==> src/rtl/mem_access_pkg.sv <==
// Shared types and width helpers for the memory access sequencer.
package mem_access_pkg;

    typedef enum logic [1:0] {
        ST_IDLE = 2'd0,
        ST_BUS  = 2'd1,
        ST_RESP = 2'd2
    } state_t;

    // Beat-index width: clog2(max_beats), never narrower than one bit.
    function automatic int calc_len_w(input int max_beats);
        if (max_beats <= 32'sd1) begin
            return 32'sd1;
        end else begin
            return $clog2(max_beats);
        end
    endfunction

    // Width of a counter that must be able to hold max_val.
    function automatic int calc_cnt_w(input int max_val) ;
        if (max_val <= 32'sd1) begin
            return 32'sd1;
        end else begin
            return $clog2(max_val + 32'sd1);
        end
    endfunction

endpackage

==> src/rtl/mem_addr_step.sv <==
// Beat address generator: base + offset, either linear or confined to the
// 256-byte page of base (6502 indirect-vector wrap).
module mem_addr_step #(
    parameter int ADDR_W = 16
) (
    input  logic [ADDR_W-1:0] base,
    input  logic [ADDR_W-1:0] offset,
    input  logic              page_wrap,
    output logic [ADDR_W-1:0] addr
);

    logic [ADDR_W-1:0] lin_s;
    logic [7:0]        low_s;

    // Select the linear sum or the page-confined sum
    always_comb begin
        lin_s = base + offset;
        low_s = base[7:0] + offset[7:0];
        if (page_wrap) begin
            addr = {base[ADDR_W-1:8], low_s};
        end else begin
            addr = lin_s;
        end
    end

endmodule

==> src/rtl/mem_access_seq.sv <==
// Memory access sequencer: runs one control-unit request as 1..MAX_BEATS byte
// beats on a ready-handshaked bus, with an optional per-beat timeout.
module mem_access_seq
    import mem_access_pkg::*;
#(
    parameter  int ADDR_W    = 16,
    parameter  int DATA_W    = 8,
    parameter  int MAX_BEATS = 2,
    parameter  int WAIT_MAX  = 15,
    localparam int LEN_W     = calc_len_w(MAX_BEATS)
) (
    input  logic                        clk_1,
    input  logic                        rst_n,
    input  logic                        req,
    input  logic                        w_rd,
    input  logic                        pc_data,
    input  logic [ADDR_W-1:0]           pc,
    input  logic [ADDR_W-1:0]           address,
    input  logic [LEN_W-1:0]            len,
    input  logic                        page_wrap,
    input  logic [DATA_W*MAX_BEATS-1:0] wdata,
    output logic [DATA_W*MAX_BEATS-1:0] rdata,
    output logic                        busy,
    output logic                        done,
    output logic                        err,
    output logic                        mem_en,
    output logic                        mem_we,
    output logic [ADDR_W-1:0]           mem_addr,
    output logic [DATA_W-1:0]           mem_wdata,
    input  logic [DATA_W-1:0]           mem_rdata,
    input  logic                        mem_rdy
);

    localparam int               WAIT_W  = calc_cnt_w(WAIT_MAX);
    localparam logic [LEN_W-1:0] LEN_MAX = LEN_W'(MAX_BEATS - 1);

    state_t                      state_r;
    state_t                      state_nxt_s;
    logic [ADDR_W-1:0]           base_r;
    logic [ADDR_W-1:0]           step_addr_s;
    logic                        w_rd_r;
    logic                        page_wrap_r;
    logic                        done_r;
    logic                        err_r;
    logic                        beat_ok_s;
    logic                        timeout_s;
    logic                        last_s;
    logic [LEN_W-1:0]            len_r;
    logic [LEN_W-1:0]            beat_r;
    logic [LEN_W-1:0]            len_clamp_s;
    logic [WAIT_W-1:0]           wait_r;
    logic [DATA_W*MAX_BEATS-1:0] wdata_r;
    logic [DATA_W*MAX_BEATS-1:0] rdata_r;

    // Requested length clamped to the number of data slots
    always_comb begin
        if (len > LEN_MAX) begin
            len_clamp_s = LEN_MAX;
        end else begin
            len_clamp_s = len;
        end
    end

    // FSM state register
    always_ff @(posedge clk_1 or negedge rst_n) begin
        if (!rst_n) begin
            state_r <= ST_IDLE;
        end else begin
            state_r <= state_nxt_s;
        end
    end

    // Next-state logic; a ready beat takes priority over the timeout check
    always_comb begin
        state_nxt_s = state_r;
        beat_ok_s   = 1'b0;
        timeout_s   = 1'b0;
        last_s      = (beat_r == len_r);
        case (state_r)
            ST_IDLE: begin
                if (req) begin
                    state_nxt_s = ST_BUS;
                end else begin
                    state_nxt_s = ST_IDLE;
                end
            end
            ST_BUS: begin
                if (mem_rdy) begin
                    beat_ok_s = 1'b1;
                    if (last_s) begin
                        state_nxt_s = ST_RESP;
                    end else begin
                        state_nxt_s = ST_BUS;
                    end
                end else if ((WAIT_MAX > 32'sd0) && (wait_r == WAIT_W'(WAIT_MAX))) begin
                    timeout_s   = 1'b1;
                    state_nxt_s = ST_RESP;
                end else begin
                    state_nxt_s = ST_BUS;
                end
            end
            ST_RESP: state_nxt_s = ST_IDLE;
            default: state_nxt_s = ST_IDLE;
        endcase
    end

    // Request latch, beat/wait counters, read capture and completion pulses
    always_ff @(posedge clk_1 or negedge rst_n) begin
        if (!rst_n) begin
            base_r      <= '0;
            w_rd_r      <= 1'b0;
            len_r       <= '0;
            page_wrap_r <= 1'b0;
            wdata_r     <= '0;
            rdata_r     <= '0;
            beat_r      <= '0;
            wait_r      <= '0;
            done_r      <= 1'b0;
            err_r       <= 1'b0;
        end else begin
            done_r <= 1'b0;
            err_r  <= 1'b0;
            case (state_r)
                ST_IDLE: begin
                    if (req) begin
                        base_r      <= pc_data ? pc : address;
                        w_rd_r      <= w_rd;
                        len_r       <= len_clamp_s;
                        page_wrap_r <= page_wrap;
                        wdata_r     <= wdata;
                        rdata_r     <= '0;
                        beat_r      <= '0;
                        wait_r      <= '0;
                    end
                end
                ST_BUS: begin
                    if (beat_ok_s) begin
                        if (!w_rd_r) begin
                            rdata_r[int'(beat_r)*DATA_W +: DATA_W] <= mem_rdata;
                        end
                        wait_r <= '0;
                        if (last_s) begin
                            done_r <= 1'b1;
                        end else begin
                            beat_r <= beat_r + LEN_W'(1);
                        end
                    end else begin
                        wait_r <= wait_r + WAIT_W'(1);
                        if (timeout_s) begin
                            done_r <= 1'b1;
                            err_r  <= 1'b1;
                        end
                    end
                end
                default: begin
                    done_r <= 1'b0;
                end
            endcase
        end
    end

    mem_addr_step #(
        .ADDR_W(ADDR_W)
    ) u_addr_step (
        .base     (base_r),
        .offset   (ADDR_W'(beat_r)),
        .page_wrap(page_wrap_r),
        .addr     (step_addr_s)
    );

    assign busy   = (state_r == ST_BUS);
    assign mem_en = busy;
    assign mem_we = busy & w_rd_r;
    assign done   = done_r;
    assign err    = err_r;
    assign rdata  = rdata_r;

    // Address and write data are driven only while a beat is on the bus
    always_comb begin
        if (busy) begin
            mem_addr  = step_addr_s;
            mem_wdata = wdata_r[int'(beat_r)*DATA_W +: DATA_W];
        end else begin
            mem_addr  = '0;
            mem_wdata = '0;
        end
    end

endmodule

==> config.mk <==
export PLATFORM = asap7
export DESIGN_NAME = mem_access_seq
export DESIGN_NICKNAME = d
export VERILOG_FILES = /design/src/rtl/mem_access_pkg.sv /design/src/rtl/mem_addr_step.sv /design/src/rtl/mem_access_seq.sv
export SDC_FILE = /design/constraint.sdc
export NUM_CORES = 1
export LEC_CHECK = 0
export BUFFER_PORTS_ARGS = -buffer_cell BUFx2_ASAP7_75t_R
export CAP_MARGIN = 10
export CORE_ASPECT_RATIO = 0.75
export CORE_MARGIN = 1
export CORE_UTILIZATION = 35
export CORNER = TC
export CTS_CLUSTER_SIZE = 14
export DETAILED_ROUTE_END_ITERATION = 16
export MAX_ROUTING_LAYER = M5
export PLACE_DENSITY_LB_ADDON = 0.2
export SLEW_MARGIN = 20
export SYNTH_ARGS = -nofsm -noshare
export SYNTH_HDL_FRONTEND = slang
export SYNTH_HIERARCHICAL = 1
export SYNTH_MINIMUM_KEEP_SIZE = 0
export SYNTH_SLANG_ARGS = --single-unit
export TNS_END_PERCENT = 20
==> constraint.sdc <==
# times in ps, capacitances in fF
create_clock -name clk_1 -period 950 [get_ports clk_1]
set_clock_uncertainty 15 [all_clocks]
set_input_delay 95 -clock clk_1 [delete_from_list [all_inputs] [get_ports clk_1]]
set_output_delay 95 -clock clk_1 [all_outputs]
set_load 1 [all_outputs]
Yosys cells after proc, flatten, opt, wreduce, memory -nomap -nowiden

Index checks and enable logic that the tools add are counted.

Flip-flop bits (word level): 60
Input bits: 64

Add/sub/neg operators: 5
Equal/unequal tests: 7
Shift operators: 3
Mux-type cells: 32
Bitwise logic cells: 1
Reduce and logical (&&, ||, !) cells: 6

Operator list:

| cell                      | count |
|---|---|
| $mux W16                  | 6 |
| $neg A4 Y33               | 1 |
| $shift A8 B33 Y16 const A | 1 |
| $shiftx A8 B33 Y16        | 1 |
| $pmux W16 S2              | 1 |
| $add A16 B1 Y16           | 1 |
| $bwmux W16                | 1 |
| $shiftx A16 B5 Y8         | 1 |
| $mux W1                   | 15 |
| $add A8 B1 Y8             | 1 |
| $mux W4                   | 2 |
| $mux W8                   | 1 |
| $pmux W4 S2               | 1 |
| $reduce_and A4 Y1         | 2 |
| $mux W2                   | 3 |
| $ne A2 B2 Y1 const B      | 3 |
| $add A4 B1 Y4 const B     | 1 |
| $eq A4 B4 Y1 const B      | 1 |
| $pmux W2 S2               | 1 |
| $reduce_and A2 Y1         | 2 |
| $eq A2 B1 Y1 const B      | 1 |
| $logic_not A2 Y1          | 1 |
| $ne A2 B1 Y1 const B      | 1 |
| $pmux W1 S2               | 1 |
| 4 further kinds           | 4 |

Logic depth before layout (Yosys ltp)

Gate-level depths: netlist (run 1).

Word-level depth: 7
Depth in mapped cells: 12
Depth with buffers taken out: 11

Cells and area by module

The synthesis (run 1) kept the hierarchy.

Modules (own cells, without submodules):

| module         | instances | cells an instance | area an instance (um^2) | seq. area each (um^2) |
|---|---|---|---|---|
| mem_access_seq | 1         | 316               | 44.629                  | 22.366 |
| mem_addr_step  | 1         | 137               | 16.082                  | 0.000 |

Least setup slack after synthesis (run 1)

No wires, ideal clock.

Path type: reg-to-output
Start: register beat_r
End: output mem_addr[10]
Data arrival time: 351.1 ps
Required time: 840.0 ps
Slack: 488.9 ps
Cell stages (with the launch flop): 13
Path through: DFFASRHQNx1 -> BUFx6f -> INVx2 -> AND2x2 -> FAx1 -> INVx1 -> MAJx2 -> OA211x2 -> OA211x2 -> NOR3x1 -> OR3x1 -> XNOR2x1 -> AND3x1

Cells in the longest elaborated chain, start to end: 3

Ends and longest elaborated chain:

| what                     | line                  | RTL |
|---|---|---|
| start: declaration       | mem_access_seq.sv:49  | `logic [LEN_W-1:0] beat_r;` |
| start signal: assignment | mem_access_seq.sv:145 | `beat_r <= beat_r + LEN_W'(1);` |
| $add A16 B1 Y16          | mem_addr_step.sv:17   | `lin_s = base + offset;` |
| $mux W16                 | mem_addr_step.sv:19   | `if (page_wrap) begin` |
| via step_addr_s[10]      | mem_access_seq.sv:40  | `logic [ADDR_W-1:0] step_addr_s;` |
| $mux W16                 | mem_access_seq.sv:180 | `if (busy) begin` |
| end: declaration         | mem_access_seq.sv:28  | `output logic [ADDR_W-1:0] mem_addr,` |

The timed path passes the listed nets, and every way through them passes these cells.

Final worst setup path (run 1)

Start: register beat_r
End: output mem_addr[8]

The elaborated chain is that of the path after synthesis.

==> results of run 1 <==
-- metal layers --
metal  part of all wire  global-route usage  up-vias
M1                    -                   -     1833
M2                 0.45              0.1833     2522
M3                 0.44              0.1304      237
M4                0.073             0.02676       64
M5                0.036             0.01878        0
M6                    0                   -        0
M7                    0                   -        -
-- path summary, 6_finish.rpt --
path                            slack (ps)  cells past startpoint                endpoint
worst max-delay path                   310                     12             mem_addr[8]
worst min-delay path                    36                      2   rdata[11]$_DFFE_PN0P_
worst max register to register         566                      3  base_r[15]$_DFFE_PN0P_
worst min register to register          43                      1   base_r[8]$_DFFE_PN0P_
max in group asynchronous              809                      2   base_r[4]$_DFFE_PN0P_
min in group asynchronous               53                      2    rdata[6]$_DFFE_PN0P_
-- power by group through the flow --
stage          Combinational, mW  Sequential [mW]  Clock (mW)
3_3_place_gp               0.323            0.149           0
4_1_cts                    0.328            0.147      0.0610
5_1_grt                    0.345            0.149      0.0636
3_5_place_dp               0.327            0.149           0
6_report                   0.327            0.146      0.0602
2_1_floorplan              0.270            0.139           0
-- sequential cells by signal (all words and copies together), names as in the netlist --
register,flops
base_r,16
wait_r,4
done,1
state_r,1
w_rd_r,1
err,1
rdata,16
len_r,1
beat_r,1
page_wrap_r,1
wdata_r,16
-- cell usage after synthesis --
cell type                number
INVx1_ASAP7_75t_R            70
DFFASRHQNx1_ASAP7_75t_R      59
AO21x1_ASAP7_75t_R           35
OA211x2_ASAP7_75t_R          33
NAND2x1_ASAP7_75t_R          31
AND2x2_ASAP7_75t_R           27
AND3x1_ASAP7_75t_R           23
AOI21x1_ASAP7_75t_R          19
NOR2x1_ASAP7_75t_R           19
AO22x2_ASAP7_75t_R           16
XOR2x2_ASAP7_75t_R           15
BUFx2_ASAP7_75t_R            12
OA21x2_ASAP7_75t_R           11
OR2x2_ASAP7_75t_R            10
OAI21x1_ASAP7_75t_R           8
XNOR2x2_ASAP7_75t_R           8
AND4x1_ASAP7_75t_R            7
MAJx2_ASAP7_75t_R             7
BUFx6f_ASAP7_75t_R            6
OR3x1_ASAP7_75t_R             6
XNOR2x1_ASAP7_75t_R           5
BUFx3_ASAP7_75t_R             3
AO221x1_ASAP7_75t_R           2
AO32x1_ASAP7_75t_R            2
AOI211x1_ASAP7_75t_R          2
OR4x1_ASAP7_75t_R             2
XOR2x1_ASAP7_75t_R            2
AND3x2_ASAP7_75t_R            1
AND5x2_ASAP7_75t_R            1
AO211x2_ASAP7_75t_R           1
AO221x2_ASAP7_75t_R           1
AO222x2_ASAP7_75t_R           1
AOI221x1_ASAP7_75t_R          1
AOI22x1_ASAP7_75t_R           1
FAx1_ASAP7_75t_R              1
INVx2_ASAP7_75t_R             1
NAND3x1_ASAP7_75t_R           1
NOR3x1_ASAP7_75t_R            1
TIEHIx1_ASAP7_75t_R           1
TIELOx1_ASAP7_75t_R           1
-- layout make-up --
| cell class | count | area [sq um] |
|---|---|---|
| Clock buffer | 13 | 1.618 |
| Clock inverter | 3 | 0.2333 |
| Fill cell | 949 | 91.66 |
| Inverter | 71 | 3.120 |
| Multi-Input combinational cell | 300 | 33.13 |
| Sequential cell | 59 | 22.37 |
| Tap cell | 82 | 2.391 |
| Tie cell | 119 | 5.205 |
| Timing Repair Buffer | 111 | 8.252 |
-- cell families (layout without fill, tap and decap cells) --
| logic type | count (synthesis) | in the layout | synth area share |
|---|---|---|---|
| XOR/XNOR | 30 | 30 | 0.08093 |
| adder cells (fa/ha/maj) | 8 | 8 | 0.01849 |
| AO/OA/AOI/OAI | 133 | 133 | 0.2522 |
| AND/OR/NAND/NOR | 129 | 129 | 0.1940 |
| other | 2 | 119 | 0.001441 |
| flip-flops | 59 | 59 | 0.3684 |
| buffers and inverters | 92 | 198 | 0.08453 |
-- critical path, stage by stage (launching register included) --
cell and delay (ps):
DFFASRHQNx1_ASAP7_75t_R 125, INVx2_ASAP7_75t_R 42, AND2x2_ASAP7_75t_R 36, FAx1_ASAP7_75t_R 30, INVx1_ASAP7_75t_R 16, MAJx2_ASAP7_75t_R 32
OA211x2_ASAP7_75t_R 39, OA21x2_ASAP7_75t_R 30, NOR2x1_ASAP7_75t_R 19, OA21x2_ASAP7_75t_R 29, XNOR2x1_ASAP7_75t_R 21, AND3x1_ASAP7_75t_R 26
BUFx2_ASAP7_75t_R 20
-- per-stage QoR --
stage	setup WS [ps]	hold WS [ps]	std cells	area, sq um
2_1_floorplan	488.9	41.03	570	65.83
3_3_place_gp	387.2	42.99	740	74.17
3_5_place_dp	378.1	43.29	742	74.46
4_1_cts	307.0	33.58	758	76.31
5_1_grt	288.2	31.81	758	76.31
6_report	310.0	36.04	758	76.31
==> parameters.txt, run 1 <==
Parameter                              Value

Run status
  Outcome ... completed

Global route
  Total congestion overflow after global routing ... 0
  Vias in the first global route ... 4352
  Total GRT Usage ... 0.09514
  Wire length of the first global-routing pass ... 2173 um
  Largest net degree at the start of global routing ... 60

Critical path
  Source of the critical timing path ... beat_r$_DFFE_PN0P_
  Startpoint of the most critical register-to-register path ... done$_DFF_PN0_
  Critical Path Start Type ... register
  Signal arrival time at the worst endpoint ... 530 ps
  Class of the most critical setup path ... reg2out
  Critical Path RT ... 840 ps
  Highest fanout seen on the critical path ... 19
  Critical path capture point type ... primary output

Drt
  Drt initial violations ... slightly below 80
  Residual DRC count ... 0
  Final ANT Viol Nets ... 0
  M4 WL ... 100 um
  Via-per-instance ratio ... slightly above 6
  First-pass detailed-route iteration total ... 2
  Routed wire per std cell ... 1.803 um
  Routed wire length on M3 ... 598 um
  Vias ... 4656
  Post-detailed-routing wire length ... between 1000 and 1500 um
  Wire length on M2 ... ~620 um

Final layout
  Ratio of cells with drive above 1 in the final layout ... 0.3846
  Most common cell after layout, fill and taps aside ... BUFx2_ASAP7_75t_R
  Net count reported at finish ... between 700 and 800
  Share of the core filled with cells ... 0.4543
  Post-synthesis to final-layout area growth ... 25.70%
  Highest-count cells in the layout ignoring fill and taps ... BUFx2_ASAP7_75t_R (108), INVx1_ASAP7_75t_R (70), TIELOx1_ASAP7_75t_R (60)
  Number of inserted diodes ... 0

Run
  Number of maximum-capacitance violations ... 0

Floorplan
  Height of the die ... approximately 13 um
  Core region area ... 168.0 sq um
  Die Wd ... 17.21 um
  Floorplan die area ... 230.7 sq um
  Cell row count ... 41
  Effective utilization at floorplan ... 0.3614
  Num ports ... 109

Clock network
  Number of levels the H-tree was split into ... 3
  Cts repair resizes ... 0
  Clock latency on the worst-skew pair ... 61 ps
  Sinks on Clock Net ... 59
  Clock edge transition at the registers on the reported setup and hold paths ... 22 ps
  Hold buffer count at CTS ... 0
  Number of buffers between clock root and the deepest sink ... 2
  Total clock buffers created by CTS ... 9
  CTS Root Cell ... BUFx4_ASAP7_75t_R
  Setup Fix Bufs, Post-CTS ... 0
  CTS tree ... done

Power
  Comb power frac ... 0.613
  Part of the total power dissipated in the clock network ... 0.113
  Power dissipated by switching net loads ... 0.2095 mW
  P_int ... 0.3243 mW
  Sw Share ... 0.3924
  Total Power ... 0.5339 mW
  Total power divided by cell area ... roughly 7000 nW/um^2
  Worst supply voltage drop on vdd ... 2.346 mV
  Leakage power total ... 50.79 nW
  Sequential share of power ... 0.274

Placed design
  Dpl hpwl ... 1062 um
  Routability-driven placement congestion ratio ... 0.5932
  Number of input and output port buffers inserted ... 108

Synth
  Part of the Yosys area used for sequential elements ... 0.3684
  Count of distinct cell types in the synthesized netlist ... 40
  Ranking of synthesized cells by area ... DFFASRHQNx1_ASAP7_75t_R (37%), OA211x2_ASAP7_75t_R (6.3%), AO21x1_ASAP7_75t_R (5.0%)
  Yosys warning count ... 33
  Total of flip-flops plus latches after synthesis ... 59
  Post-synth design cell area ... around 60 sq um
  Synth top area share ... 0.3684
  Mean instance size in the synthesized netlist ... 0.1340 sq um
  Synthesized instance count ... 453
  Area leader, netlist ... DFFASRHQNx1_ASAP7_75t_R

Timing
  Total negative setup slack ... 0 ps
  Number of hold violations in the final report ... 0
  Worst slew pin tran ... ~210 ps
  Count of final max-slew check failures ... 0
  Count of final setup violators ... 0
  Fraction of the cycle the final worst path needs ... 0.6737
  Setup repair after global routing missed its margin ... no
  Fin crit period ... 640.0 ps
  Headroom to the max-slew limit ... 0.3356
  Achievable frequency ... 1.563 GHz

Min path
  Hold_sp ... mem_rdata[3]
  Path class of the lowest-slack min-delay path ... in2reg
Power figures use the tool's default switching activity.
==> run 2, diff against run 1 <==
==> constraint.sdc (replaced) <==
# times in ps, capacitances in fF
create_clock -name clk_1 -period 600 [get_ports clk_1]
set_clock_uncertainty 15 [all_clocks]
set_input_delay 60 -clock clk_1 [delete_from_list [all_inputs] [get_ports clk_1]]
set_output_delay 60 -clock clk_1 [all_outputs]
set_load 1 [all_outputs]
==> parameters.txt, run 2 (synthesized netlist as in run 1, its figures left out) <==
Parameter                              Value

Floorplan
  Effective utilization at floorplan ... 0.3614
  Core region area ... about 170 sq um
  Num ports ... between 100 and 150
  Die Wd ... 17.21 um
  Height of the die ... 13.41 um
  Cell row count ... 41
  Floorplan die area ... 230.7 sq um

Clock network
  Cts repair resizes ... 0
  Sinks on Clock Net ... 59
  Clock edge transition at the registers on the reported setup and hold paths ... 21 ps
  Total clock buffers created by CTS ... 9
  Setup Fix Bufs, Post-CTS ... 0
  Number of levels the H-tree was split into ... 3
  Number of buffers between clock root and the deepest sink ... 2
  Hold buffer count at CTS ... 18
  CTS Root Cell ... BUFx4_ASAP7_75t_R
  Clock latency on the worst-skew pair ... 62 ps
  CTS tree ... done

Critical path
  Signal arrival time at the worst endpoint ... 437 ps
  Cell type of the slowest stage on the worst timing path ... DFFASRHQNx1_ASAP7_75t_R
  Delay contributed by the slowest stage of the critical path ... 64 ps
  Logic depth of the worst path, buffers included ... 12
  Highest fanout seen on the critical path ... 7
  Critical Path RT ... approximately 530 ps
  Class of the most critical setup path ... reg2out
  Cell-by-cell trace of the critical path ... INVx2, AND2x2, FAx1, INVx1, MAJx2, OA211x2, OA21x2, NOR2x1, OA21x2, XNOR2x1, AND3x1, BUFx2
  Startpoint of the most critical register-to-register path ... state_r[0]$_DFF_PN0_
  Critical path capture point type ... primary output
  Source of the critical timing path ... beat_r$_DFFE_PN0P_
  Depth of the worst register-to-register path ... 4
  Number of buffer and inverter stages on the critical path ... 3
  Worst path most repeated cell ... OA21x2_ASAP7_75t_R
  Critical Path Start Type ... register
  Critical path's top delay family ... compound AO/OA/AOI/OAI gates

Timing
  Count of final max-slew check failures ... 0
  Achievable frequency ... between 1.5 and 2 GHz
  Total negative setup slack ... 0 ps
  Number of hold violations in the final report ... 0
  Worst slew pin tran ... ~180 ps
  Setup repair after global routing missed its margin ... no
  Fraction of the cycle the final worst path needs ... 0.8534
  Count of final setup violators ... 0
  Headroom to the max-slew limit ... 0.4395
  Fin crit period ... 512.0 ps

Final layout
  Final Non-Filler Cells ... 780
  Post-synthesis to final-layout area growth ... 28.31%
  Number of filler cells placed in the layout ... 955
  Net count reported at finish ... 758
  Ratio of cells with drive above 1 in the final layout ... 0.4040
  Number of inserted diodes ... 0
  Most common cell after layout, fill and taps aside ... BUFx2_ASAP7_75t_R
  Highest-count cells in the layout ignoring fill and taps ... BUFx2_ASAP7_75t_R (130), INVx1_ASAP7_75t_R (70), TIELOx1_ASAP7_75t_R (60)

Power
  Sequential share of power ... 0.260
  Power dissipated by switching net loads ... 0.3319 mW
  Total power divided by cell area ... 10920 nW/um^2
  Total Power ... 0.8510 mW
  Worst supply voltage drop on vdd ... ~3.6 mV
  Comb power frac ... 0.623
  P_int ... 0.5191 mW
  Sw Share ... 0.3900
  Leakage power total ... 52.27 nW
  Part of the total power dissipated in the clock network ... 0.117

Global route
  Total GRT Usage ... 0.09820
  Total congestion overflow after global routing ... 0
  Wire length of the first global-routing pass ... 2232 um
  Largest net degree at the start of global routing ... 46
  Vias in the first global route ... 4438

Placed design
  Routability-driven placement congestion ratio ... 0.5978
  Dpl hpwl ... 1062 um
  Total instance count after detailed placement ... around 740
  Number of input and output port buffers inserted ... 108

Min path
  Cell depth of the worst min-delay path ... 3
  Hold_sp ... wdata[2]
  Path class of the lowest-slack min-delay path ... in2reg

Drt
  Vias ... 4732
  Via-per-instance ratio ... 6.067
  Final ANT Viol Nets ... 0
  First-pass detailed-route iteration total ... 4
  Post-detailed-routing wire length ... ~1400 um
  Drt initial violations ... 99
  Residual DRC count ... 0
  Routed wire per std cell ... 1.801 um

Run status
  Outcome ... completed

Run
  Number of maximum-capacitance violations ... 0
run 2: cell count changes in the layout (fill, tap and decap cells not counted):
cell                previous run  this run
BUFx3_ASAP7_75t_R              1         4
BUFx6f_ASAP7_75t_R             2         0
INVx3_ASAP7_75t_R              2         1
BUFx2_ASAP7_75t_R            108       130
BUFx8_ASAP7_75t_R              4         1
BUFx10_ASAP7_75t_R             0         3
run 2: per-layer routing:
metal,share of wire,routed length (um),vias to the layer above,GRT usage
M7,0,0,-,-
M6,0,0,0,-
M5,0.039,55,0,0.02325
M4,0.077,108,63,0.03029
M3,0.43,599,236,0.1320
M2,0.46,641,2557,0.1863
M1,-,-,1876,-
run 2: cell type report:
type	instances	area, sq um	area share
well taps	82	2.391	0.03069
tie cells	119	5.205	0.06682
clock inverters	2	0.1604	0.002059
multi-input cells	300	33.13	0.4252
repair buffers	133	9.754	0.1252
flip-flops and latches	59	22.37	0.2871
inverters	71	3.120	0.04005
clock buffers	14	1.779	0.02283
run 2: final timing paths:
kind | end | slack [ps]
worst max-delay path | mem_addr[8] | 88
worst min-delay path | wdata_r[2]$_DFFE_PN0P_ | 17
worst max register to register | rdata[12]$_DFFE_PN0P_ | 236
worst min register to register | base_r[6]$_DFFE_PN0P_ | 42
max in group asynchronous | base_r[5]$_DFFE_PN0P_ | 430
min in group asynchronous | rdata[6]$_DFFE_PN0P_ | 18
run 2: worst reg2reg max path, delay by kind of cell, from the launching register on:
| family | cells | stage delay, ps |
|---|---|---|
| compound gates | 1 | 32 |
| flops | 1 | 81 |
| buf+inv | 1 | 92 |
| simple gates | 2 | 125 |
run 2: power by group through the flow:
stage               clock network [mW]  registers (mW)  logic (mW)
finish                           0.100           0.221       0.530
global route                     0.106           0.225       0.562
CTS                              0.102           0.222       0.532
detailed placement                   0           0.225       0.527
global placement                     0           0.224       0.525
floorplan                            0           0.220       0.428
run 2: stage by stage:
step                setup slack (ps)  hold slack [ps]    util  instance area (sq um)
finish                         87.95            17.35  0.4638                  77.90
detailed placement             157.1            43.51  0.4431                  74.43
floorplan                      173.9            23.84       -                  65.83
global placement               161.6            42.70  0.4431                  74.43
CTS                            85.74            1.321  0.4625                  77.68
global route                   68.71            11.76  0.4638                  77.90
